==> config.mk <==
export PLATFORM = ihp-sg13g2
export DESIGN_NAME = output_deskew_buffer
export DESIGN_NICKNAME = d
export VERILOG_FILES = /design/src/rtl/output_deskew_buffer.sv
export SDC_FILE = /design/constraint.sdc
export NUM_CORES = 1
export LEC_CHECK = 0
export BUFFER_PORTS_ARGS = -buffer_cell sg13g2_buf_2
export CAP_MARGIN = 15
export CORE_ASPECT_RATIO = 1.4
export CORE_MARGIN = 20
export CORE_UTILIZATION = 54
export CTS_BUF_LIST = sg13g2_buf_8 sg13g2_buf_16
export CTS_CLUSTER_SIZE = 4
export DETAILED_ROUTE_END_ITERATION = 8
export GPL_ROUTABILITY_DRIVEN = 0
export HOLD_SLACK_MARGIN = 0.08
export PLACE_DENSITY = 0.81
export SYNTH_ARGS = -nofsm -noshare
export SYNTH_HDL_FRONTEND = slang
export SYNTH_SLANG_ARGS = --single-unit
export TNS_END_PERCENT = 30
==> constraint.sdc <==
create_clock -name clk -period 4.93 [get_ports clk]
set_input_delay 0.493 -clock clk [delete_from_list [all_inputs] [get_ports clk]]
set_output_delay 0.493 -clock clk [all_outputs]
set_load 0.1 [all_outputs]
==> src/rtl/output_deskew_buffer.sv <==
// rtl/output_deskew_buffer.sv - realigns the skewed systolic-array output wavefront into row-aligned words
module output_deskew_buffer #(
  parameter int N          = 4,
  parameter int data_width = 16,
  parameter int ROWS       = 4
) (
  input  logic                       clk,
  input  logic                       reset,
  input  logic                       enable,
  input  logic [N*data_width-1:0]    skewed_input,
  input  logic [N-1:0]               skewed_valid,
  input  logic                       clear_error,
  output logic [N*data_width-1:0]    aligned_output,
  output logic                       aligned_valid,
  output logic                       aligned_last,
  output logic [$clog2(ROWS>1?ROWS:2)-1:0] row_index,
  output logic                       align_error
);

  localparam int RW = $clog2(ROWS > 1 ? ROWS : 2);
  localparam logic [RW-1:0] LAST_ROW = RW'(ROWS - 1);

  // Delayed lane data/valid as seen at the alignment point (input of the output registers).
  logic [N-1:0][data_width-1:0] dly_data;
  logic [N-1:0]                 dly_valid;

  for (genvar j = 0; j < N; j++) begin : g_lane
    localparam int D = N - 1 - j;
    if (D == 0) begin : g_nodly
      assign dly_data[j]  = skewed_input[j*data_width +: data_width];
      assign dly_valid[j] = skewed_valid[j];
    end else begin : g_dly
      logic [data_width-1:0] data_q [D];
      logic [D-1:0]          valid_q;

      // Lane delay chain: data and valid shift together so they stay paired; frozen when enable=0.
      always_ff @(posedge clk or posedge reset) begin
        if (reset) begin
          for (int i = 0; i < D; i++) begin
            data_q[i] <= '0;
          end
          valid_q <= '0;
        end else if (enable) begin
          data_q[0]  <= skewed_input[j*data_width +: data_width];
          valid_q[0] <= skewed_valid[j];
          for (int i = 1; i < D; i++) begin
            data_q[i]  <= data_q[i-1];
            valid_q[i] <= valid_q[i-1];
          end
        end
      end

      assign dly_data[j]  = data_q[D-1];
      assign dly_valid[j] = valid_q[D-1];
    end
  end

  logic all_valid;
  logic mixed_valid;

  assign all_valid   = &dly_valid;
  assign mixed_valid = (|dly_valid) & ~all_valid;

  logic [N*data_width-1:0] out_q, out_d;
  logic                    valid_q, valid_d;
  logic                    last_q, last_d;
  logic [RW-1:0]           row_q, row_d;
  logic [RW-1:0]           cnt_q, cnt_d;
  logic                    err_q, err_d;

  // Next-state for the output stage: a beat is emitted only when every lane agrees it is valid.
  always_comb begin
    out_d   = out_q;
    valid_d = 1'b0;
    last_d  = 1'b0;
    row_d   = row_q;
    cnt_d   = cnt_q;
    if (enable) begin
      out_d = dly_data;
      if (all_valid) begin
        valid_d = 1'b1;
        row_d   = cnt_q;
        last_d  = (cnt_q == LAST_ROW);
        cnt_d   = (cnt_q == LAST_ROW) ? '0 : cnt_q + 1'b1;
      end
    end
    // Set has priority over a simultaneous clear so a fresh mismatch is never lost.
    err_d = (enable & mixed_valid) | (err_q & ~clear_error);
  end

  // Output registers, row counter and sticky error flag.
  always_ff @(posedge clk or posedge reset) begin
    if (reset) begin
      out_q   <= '0;
      valid_q <= 1'b0;
      last_q  <= 1'b0;
      row_q   <= '0;
      cnt_q   <= '0;
      err_q   <= 1'b0;
    end else begin
      out_q   <= out_d;
      valid_q <= valid_d;
      last_q  <= last_d;
      row_q   <= row_d;
      cnt_q   <= cnt_d;
      err_q   <= err_d;
    end
  end

  assign aligned_output = out_q;
  assign aligned_valid  = valid_q;
  assign aligned_last   = last_q;
  assign row_index      = row_q;
  assign align_error    = err_q;

endmodule
==> results by group, run 1 <==
STA
  • Max-fanout violation count: 1
  • Min Clock Period, post-route: 1.667 ns
  • Worst slew margin: 90.41%
  • RSZ-0062 raised after global routing: no
  • Fmax: 0.5998 GHz
  • Clk_skew: 0.005296 ns
  • PnR worst setup slack: 3.263 ns
  • Final-report max-slew violation count: 0
  • Setup TNS Final: 0 ns
  • Worst Max-Slew Pin Slew: 0.2404 ns
  • Final Hold Fails: 0
  • Setup-failing EPs final: 0
  • Final Cycle Share: 33.82%

Yosys
  • Post-Syn Instances: 374
  • Main area contributors after synthesis: dfrbpq_1, mux2_1, buf_4, buf_8, buf_2
  • Most frequent cells after synthesis: dfrbpq_1, mux2_1, buf_4, inv_1, buf_2
  • Top-count cell post-synth: dfrbpq_1
  • Post-synth top area share: 71.07%
  • Post-synthesis sequential area ratio: 71.07%
  • Post-Syn Nets: 446
  • Syn. warnings: 1
  • Synth cell types: 18
  • Synthesized flop and latch total: 173
  • Cell taking the most area after synthesis: dfrbpq_1
  • Synthesized cell area: 0.01192 mm^2
  • Syn_area_per_cell: 31.88 um^2
  • Top FF cell, synth: dfrbpq_1

Power and ir drop
  • Worst VDD drop: 0.005422 V
  • LEAKAGE: 546.2 nW
  • P per Cell Area: 283.5 mW/mm^2

Floorplanning
  • Rows: 45
  • Die Wd: 165.6 um
  • I/O Pins: 141
  • DIE HEIGHT: 215.8 um
  • TAP cells: 0
  • Core ar.: 0.02131 mm^2
  • Die Area: 0.03574 mm^2
  • Starting Density: 55.96%

Worst hold path
  • Hold Path Class: flop to flop

Clock tree
  • Longest Clk Path Bufs: 3
  • Setup Fix Bufs, Post-CTS: 0
  • Clk Latency, worst-skew pair: 0.36 ns
  • Clock buffer count from CTS: 49
  • CTS H-tree depth: 5
  • Hold_buf cts: 0
  • CTS resizes: 0
  • Sinks on Clock Net: 173
  • Worst-path clk slew: 0.03 ns
  • CTS tree: done
  • Root buffer cell: buf_8

Worst setup path
  • Crit end category: flop
  • Worst Path Required: 5.17 ns
  • Critical path class: input port to flop
  • CP Max Fanout: 8
  • Worst Setup Start Kind: input port
  • Arr. time, crit path: 1.91 ns

Detailed routing
  • DRC Markers: 0
  • Final ANT Viol Nets: 0
  • Pre-antenna DRT Iters: 4
  • Vias per inst: 5.845
  • Wirelength per Cell: 31.54 um
  • Vias: 3577
  • Routed wire length: 19300 um
  • Iteration-0 DRC Markers: 127

Global routing
  • GRT Util Overall: 7.327%
  • Vias in the first global route: 4114
  • First-pass GRT wire length: 29200 um
  • Largest net degree at the start of global routing: 17
  • GR Overflow Total: 0
  • Initial antenna violation count: 0

Job
  • Max-cap violations: 0

Status
  • Failing checks: max-fanout violations
  • Status: complete, but fails checks

Layout
  • Syn-to-layout area delta: 24.88%
  • Fill count: 828
  • Final net count: 673
  • Layout cell share with drive strength beyond 1: 31.21%
  • Ant. Diodes: 0

Placement
  • I/O Buffers: 140
  • Detailed placer's ending HPWL: 14400 um
  • Setup WS pre-CTS: 2.885 ns
## layout by cell type (no fill, tap or decap), drive strengths merged
| cell type | n |
|---|---|
| a21o | 1 |
| and2 | 1 |
| buf | 244 |
| dfrbpq | 173 |
| inv | 17 |
| mux2 | 167 |
| nand2 | 1 |
| nand2b | 1 |
| nand4 | 1 |
| nor3 | 1 |
| nor4 | 1 |
| o21ai | 1 |
| or2 | 1 |
| xnor2 | 1 |
| xor2 | 1 |
## final timing paths
kind	start	endpoint	slack (ns)	cells after the start
min	cnt_q[1]	aligned_last	0.30	1
max	enable	g_lane[0].g_dly.data_q[20]	3.26	7
min reg2reg	cnt_q[1]	aligned_last	0.30	1
max in group asynchronous	reset	g_lane[0].g_dly.data_q[41]	3.50	7
max reg2reg	g_lane[1].g_dly.valid_q[1]	cnt_q[1]	4.04	3
min in group asynchronous	reset	aligned_output[37]	0.42	2
## per-layer routing
metal,wire [um],GRT usage (%),up-vias
Metal2,10530,18.19,1621
Metal4,91,0,0
Metal5,0,0,-
Metal1,-,-,1940
Metal3,8683,11.76,16
## worst max-delay path, stage by stage
cell,delay [ns]
buf_2,0.07
buf_1,0.19
buf_1,0.22
buf_1,0.23
buf_1,0.24
buf_1,0.25
mux2_1,0.21
## report_power, final
part | total, mW | internal (mW) | switching (mW)
Combinational | 0.608 | 0.183 | 0.425
Sequential | 2.21 | 2.13 | 0.0743
Clock | 1.41 | 0.969 | 0.438
Total | 4.22 | 3.28 | 0.938
## layout make-up
cell class | instances | area [um^2] | share of cell area [%]
clock buffers | 49 | 1504 | 10.10
clock inverters | 13 | 70.76 | 0.4752
inverters | 4 | 21.77 | 0.1462
multi-input cells | 178 | 3150 | 21.15
flip-flops and latches | 173 | 8475 | 56.91
repair buffers | 195 | 1669 | 11.21
## cell families (layout without fill, tap and decap cells)
logic type	count (synthesis)	after routing	synth area share, %
buf+inv	23	261	2.511
compound gates	2	2	0.1826
xor+xnor	2	2	0.2435
simple gates	7	7	0.5630
flops	173	173	71.07
mux	167	167	25.43
## per-stage QoR
step / power, mW / cell area [um^2] / utilization, % / hold WS, ns / instances
floorplan: 2.702 / 11920 / - / 0.2604 / 374
global placement: 2.817 / 13320 / 62.49 / 0.2730 / 550
detailed placement: 2.832 / 13320 / 62.49 / 0.2797 / 550
CTS: 4.250 / 14890 / 69.88 / 0.2968 / 612
global route: 4.345 / 14890 / 69.88 / 0.2904 / 612
finish: 4.222 / 14890 / 69.88 / 0.2961 / 612
## registers in the layout, summed over array words and instances (netlist names)
signal	cells
g_lane.g_dly.data_q	64
align_error	1
g_lane.g_dly.valid_q	6
aligned_valid	1
row_index	2
aligned_last	1
aligned_output	64
dly_data	32
cnt_q	2
Power figures use the tool's default switching activity.
==> run 2, diff against run 1 <==
--- a/config.mk
+++ b/config.mk
@@ -5,17 +5,18 @@
 export SDC_FILE = /design/constraint.sdc
 export NUM_CORES = 1
 export LEC_CHECK = 0
+export ABC_AREA = 1
 export BUFFER_PORTS_ARGS = -buffer_cell sg13g2_buf_2
 export CAP_MARGIN = 15
 export CORE_ASPECT_RATIO = 1.4
 export CORE_MARGIN = 20
-export CORE_UTILIZATION = 54
+export CORE_UTILIZATION = 49
 export CTS_BUF_LIST = sg13g2_buf_8 sg13g2_buf_16
 export CTS_CLUSTER_SIZE = 4
 export DETAILED_ROUTE_END_ITERATION = 8
 export GPL_ROUTABILITY_DRIVEN = 0
 export HOLD_SLACK_MARGIN = 0.08
-export PLACE_DENSITY = 0.81
+export PLACE_DENSITY = 0.77
 export SYNTH_ARGS = -nofsm -noshare
 export SYNTH_HDL_FRONTEND = slang
 export SYNTH_SLANG_ARGS = --single-unit
==> constraint.sdc (replaced) <==
create_clock -name clk -period 1.4 [get_ports clk]
set_input_delay 0.14 -clock clk [delete_from_list [all_inputs] [get_ports clk]]
set_output_delay 0.14 -clock clk [all_outputs]
set_load 0.1 [all_outputs]
==> results by group, run 2 <==
Clock tree
  • Hold_buf cts: 69
  • CTS H-tree depth: 5
  • CTS resizes: 0
  • Longest Clk Path Bufs: 3
  • Clk Latency, worst-skew pair: 0.37 ns
  • Root buffer cell: buf_8
  • Worst-path clk slew: 0.03 ns
  • Clock buffer count from CTS: 49
  • Sinks on Clock Net: 173
  • CTS tree: done
  • Setup Fix Bufs, Post-CTS: 0

Worst setup path
  • CP bufs+invs: 1
  • CP peak stage delay: 0.23 ns
  • Worst R2R End: aligned_last
  • Critical path class: flop to output port
  • R2R Setup Slk: 0.67 ns
  • Arr. time, crit path: 0.80 ns
  • Crit path max-delay family: buffers and inverters
  • Cell Chain, Critical Path: buf_2
  • Worst Reg-to-Reg Cells: 4
  • Worst Setup Start Kind: flop
  • Worst R2R Start: g_lane[0].g_dly.valid_q[2]
  • Crit end category: output port
  • CP max-delay cell: buf_2
  • Worst Path Required: 1.26 ns
  • CP Max Fanout: 2

Power and ir drop
  • Seq pwr share: 51.7%
  • Combinational share of power: 14.0%
  • Net Sw Power: 3.203 mW
  • P per Cell Area: 888.8 mW/mm^2
  • Worst VDD drop: 0.007690 V
  • LEAKAGE: 682.7 nW
  • Net Sw Frac: 21.96%
  • Final Power: 14.59 mW
  • Internal power: 11.38 mW
  • Clock share of power: 34.3%

STA
  • Setup-failing EPs final: 0
  • Max-fanout violation count: 1
  • Setup TNS Final: 0 ns
  • Worst Max-Slew Pin Slew: 0.2420 ns
  • Clk_skew: 0.008310 ns
  • Final-report max-slew violation count: 0
  • Final Cycle Share: 67.10%
  • Worst slew margin: 90.35%
  • Final Hold Fails: 0
  • Fmax: 1.064 GHz
  • Min Clock Period, post-route: 0.9395 ns
  • RSZ-0062 raised after global routing: no
  • PnR worst setup slack: 0.4605 ns

Floorplanning
  • I/O Pins: 141
  • DIE HEIGHT: 228.2 um
  • Die Area: 0.03981 mm^2
  • TAP cells: 0
  • Die Wd: 174.4 um
  • Core ar.: 0.02480 mm^2
  • Starting Density: 49.98%
  • Rows: 49

Yosys
  • Post-Syn Nets: 566
  • Synth cell types: 18
  • Post-Syn Instances: 494
  • Post-synth top area share: 68.36%
  • Post-synthesis sequential area ratio: 68.36%
  • Cell taking the most area after synthesis: dfrbpq_1
  • Synthesized flop and latch total: 173
  • Top-count cell post-synth: dfrbpq_1
  • Most frequent cells after synthesis: dfrbpq_1, mux2_1, nand2_1, inv_1
  • Syn. warnings: 1
  • Synthesized cell area: 0.01240 mm^2
  • Syn_area_per_cell: 25.10 um^2
  • Top FF cell, synth: dfrbpq_1
  • Main area contributors after synthesis: dfrbpq_1, mux2_1, buf_8, nand2_1, o21ai_1

Worst hold path
  • Hold Path Class: input port to async pin

Detailed routing
  • Pre-antenna DRT Iters: 4
  • Final ANT Viol Nets: 0
  • Iteration-0 DRC Markers: 209
  • Wirelength per Cell: 27.06 um
  • DRC Markers: 0
  • Vias: 4537
  • Routed wire length: 22090 um
  • Vias per inst: 5.560

Layout
  • Layout cell share with drive strength beyond 1: 25.98%
  • Syn-to-layout area delta: 32.37%
  • Post-Layout Cell Count: 816
  • Final net count: 877
  • Commonest non-fill, non-tap cell in the layout: dfrbpq_1
  • Multi-input gate area: 0.003119 mm^2
  • Register area: 0.008475 mm^2
  • Most frequent cells in the layout: dfrbpq_1, buf_2, mux2_1
  • Ant. Diodes: 0
  • Fill count: 1067

Global routing
  • GRT Util Overall: 7.559%
  • GR Overflow Total: 0
  • Initial antenna violation count: 0
  • Vias in the first global route: 5014
  • First-pass GRT wire length: 34540 um
  • Largest net degree at the start of global routing: 17

Status
  • Status: complete, but fails checks
  • Failing checks: max-fanout violations

Placement
  • I/O Buffers: 140
  • Setup WS pre-CTS: 0.3578 ns
  • Detailed placer's ending HPWL: 15660 um
  • Cell count after placement: 685

Job
  • Max-cap violations: 0
run 2: layer usage:
layer   vias up  wire length [um]  global-route usage (%)
Metal1     2425                 -                       -
Metal2     2078             13270                   20.89
Metal3       34              8583                   10.58
Metal4        0               233                  0.1032
Metal5        -                 0                       0
run 2: logic make-up (layout without fill, tap and decap cells):
group | Yosys count | after routing | synth area share [%]
simple gates | 90 | 90 | 5.576
xor+xnor | 1 | 1 | 0.1171
flops | 173 | 173 | 68.36
mux | 100 | 100 | 14.63
compound gates | 66 | 66 | 4.830
buf+inv | 64 | 386 | 6.483
run 2: layout make-up:
cell class,count,share of cell area [%]
flip-flops and latches,173,51.64
multi-input cells,257,19.01
repair buffers,287,18.50
clock buffers,49,9.165
inverters,37,1.260
clock inverters,13,0.4312
run 2: metrics by stage:
stage | area [um^2] | util (%) | hold WS [ns]
2_1_floorplan | 12400 | - | 0.2368
3_3_place_gp | 13710 | 55.27 | 0.2798
3_5_place_dp | 13710 | 55.27 | 0.2845
4_1_cts | 16410 | 66.16 | 0.08369
5_1_grt | 16410 | 66.16 | 0.08035
6_report | 16410 | 66.16 | 0.09373
run 2: worst max path at each step:
stage	startpoint	to	cells after the start
after floorplan	reset	align_error	1
after global placement	enable	aligned_output[0]	5
after detailed placement	enable	dly_data[12]	6
after CTS	aligned_output[31]	aligned_output[31]	1
after global routing	aligned_output[58]	aligned_output[58]	1
final	aligned_output[3]	aligned_output[3]	1
run 2: power by group through the flow:
stage	sequential, mW	clock [mW]	combinational, mW
6_report	7.55	5.00	2.04
5_1_grt	7.60	5.28	2.15
4_1_cts	7.55	5.04	2.05
3_5_place_dp	7.60	0	1.92
3_3_place_gp	7.57	0	1.88
2_1_floorplan	8.51	0	0.552
==> run 3, diff against run 2 <==
--- a/config.mk
+++ b/config.mk
@@ -10,13 +10,13 @@
 export CAP_MARGIN = 15
 export CORE_ASPECT_RATIO = 1.4
 export CORE_MARGIN = 20
-export CORE_UTILIZATION = 49
+export CORE_UTILIZATION = 54
 export CTS_BUF_LIST = sg13g2_buf_8 sg13g2_buf_16
 export CTS_CLUSTER_SIZE = 4
 export DETAILED_ROUTE_END_ITERATION = 8
 export GPL_ROUTABILITY_DRIVEN = 0
 export HOLD_SLACK_MARGIN = 0.08
-export PLACE_DENSITY = 0.77
+export PLACE_DENSITY = 0.81
 export SYNTH_ARGS = -nofsm -noshare
 export SYNTH_HDL_FRONTEND = slang
 export SYNTH_SLANG_ARGS = --single-unit
==> constraint.sdc (replaced) <==
create_clock -name clk -period 0.9 [get_ports clk]
set_input_delay 0.09 -clock clk [delete_from_list [all_inputs] [get_ports clk]]
set_output_delay 0.09 -clock clk [all_outputs]
set_load 0.1 [all_outputs]
==> results by group, run 3 (synthesis gave the netlist of run 2 again) <==
Layout
  • Post-Layout Cell Count: 824
  • Layout cell share with drive strength beyond 1: 28.40%
  • Fill count: 768
  • Final net count: 885
  • Register area: 0.008475 mm^2
  • Most frequent cells in the layout: dfrbpq_1, mux2_1, buf_2
  • Ant. Diodes: 0
  • Syn-to-layout area delta: 38.15%
  • Multi-input gate area: 0.003119 mm^2
  • Commonest non-fill, non-tap cell in the layout: dfrbpq_1

Clock tree
  • CTS H-tree depth: 5
  • Clock buffer count from CTS: 49
  • CTS tree: done
  • Setup Fix Bufs, Post-CTS: 0
  • Worst-path clk slew: 0.03 ns
  • Clk Latency, worst-skew pair: 0.37 ns
  • Longest Clk Path Bufs: 3
  • Root buffer cell: buf_8
  • Sinks on Clock Net: 173

Worst setup path
  • CP max-delay cell: dlygate4sd3_1
  • Arr. time, crit path: 1.11 ns
  • CP Max Fanout: 8
  • Worst Setup Start Kind: input port
  • CP peak stage delay: 0.39 ns
  • Crit path max-delay family: buffers and inverters
  • CP bufs+invs: 5
  • Crit end category: flop
  • R2R Setup Slk: 0.11 ns
  • Worst Path Required: 1.15 ns
  • Critical path class: input port to flop
  • Cell Chain, Critical Path: buf_2 > dlygate4sd3_1 > buf_8 > buf_8 > buf_1 > mux2_1
  • Worst path most repeated cell: buf_8

Detailed routing
  • Iteration-0 DRC Markers: 180
  • Vias: 4734
  • DRC Markers: 0
  • Wirelength per Cell: 29.38 um
  • Final ANT Viol Nets: 0
  • Pre-antenna DRT Iters: 4
  • Routed wire length: 24210 um
  • Vias per inst: 5.745

Global routing
  • GRT Util Overall: 8.593%
  • Vias in the first global route: 5004
  • Initial antenna violation count: 0
  • First-pass GRT wire length: 35810 um
  • Largest net degree at the start of global routing: 17
  • GR Overflow Total: 0

STA
  • Clk_skew: 0.009029 ns
  • Worst slew margin: 91.09%
  • Final Hold Fails: 0
  • Max-fanout violation count: 1
  • Setup-failing EPs final: 0
  • Setup TNS Final: 0 ns
  • Final-report max-slew violation count: 0
  • Worst Max-Slew Pin Slew: 0.2235 ns
  • Hold WS: 0.1086 ns
  • Final Cycle Share: 96.41%
  • Min Clock Period, post-route: 0.8677 ns
  • Fmax: 1.153 GHz

Floorplanning
  • TAP cells: 0
  • Die Wd: 168.1 um
  • DIE HEIGHT: 219.3 um
  • Core ar.: 0.02220 mm^2
  • Starting Density: 55.84%
  • I/O Pins: 141
  • Rows: 46
  • Die Area: 0.03685 mm^2

Placement
  • Cell count after placement: 688
  • Detailed placer's ending HPWL: 15840 um
  • I/O Buffers: 140

Power and ir drop
  • Worst VDD drop: 0.01222 V
  • LEAKAGE: 505.9 nW
  • Combinational share of power: 15.3%
  • Internal power: 18.00 mW
  • Clock share of power: 33.6%
  • Seq pwr share: 51.2%
  • Net Sw Frac: 21.83%
  • P per Cell Area: 1345 mW/mm^2
  • Net Sw Power: 5.029 mW

Status
  • Failing checks: max-fanout violations
  • Status: complete, but fails checks

Job
  • Max-cap violations: 0

Worst hold path
  • Hold Path Class: input port to flop
==> run 3: cell count changes in the layout (fill, tap and decap cells not counted) <==
cell,previous run,this run
buf_4,0,64
buf_1,62,43
buf_2,153,96
inv_8,0,1
buf_8,36,51
dlygate4sd3_1,69,74
inv_4,1,0
==> run 3: path summary, 6_finish.rpt <==
kind / start / endpoint / depth (start not counted)
worst max-delay path: enable / aligned_output[17] / 6
worst min-delay path: enable / dly_data[12] / 5
worst max register to register: g_lane[2].g_dly.data_q[15] / g_lane[2].g_dly.data_q[15] / 2
worst min register to register: g_lane[0].g_dly.data_q[36] / g_lane[0].g_dly.data_q[20] / 2
max in group asynchronous: reset / aligned_output[3] / 6
min in group asynchronous: reset / g_lane[1].g_dly.data_q[25] / 4
==> run 3: per-layer routing <==
layer	wire length (um)	track usage, %
Metal2	14660	24.35
Metal3	8925	11.53
Metal4	576	0.08652
Metal5	46	0
==> run 3: layout make-up <==
cell class	count	share of cell area, %
sequential	173	49.48
clock inverter	13	0.4131
timing repair buffer	295	21.86
clock buffer	49	8.782
inverter	37	1.250
multi-input combinational	257	18.21
==> run 3: worst min-delay path: stages <==
cell and delay [ns]:
buf_2 0.08, buf_8 0.09, buf_8 0.08, nor2_1 0.06, a21oi_1 0.03
==> run 3: power groups by stage <==
stage	clock network (mW)	registers, mW	logic, mW
3_5_place_dp	0	11.8	3.04
3_3_place_gp	0	11.8	2.97
6_report	7.73	11.8	3.51
5_1_grt	8.15	11.9	3.67
2_1_floorplan	0	13.2	0.860
4_1_cts	7.80	11.8	3.28
==> run 3: repair_timing <==
action / in CTS / in global routing
hold buffers: 74 / 0
pin swaps: 0 / 0
gates resized for setup: 7 / 63
endpoints found under the setup margin: 7 / 61
endpoints found under the hold margin: 86 / 0
cloned: 0 / 0
==> run 3: stage by stage <==
| stage | total power [mW] | setup slack (ns) | instance area, um^2 | util (%) |
|---|---|---|---|---|
| after detailed placement | 14.86 | 0.05264 | 13940 | 62.80 |
| after floorplan | 14.09 | 0.1606 | 12410 | - |
| after global routing | 23.69 | -0.001697 | 17130 | 77.15 |
| final | 23.03 | 0.03234 | 17130 | 77.15 |
| after CTS | 22.84 | 0.0001934 | 16760 | 75.51 |
| after global placement | 14.75 | 0.1070 | 13930 | 62.77 |
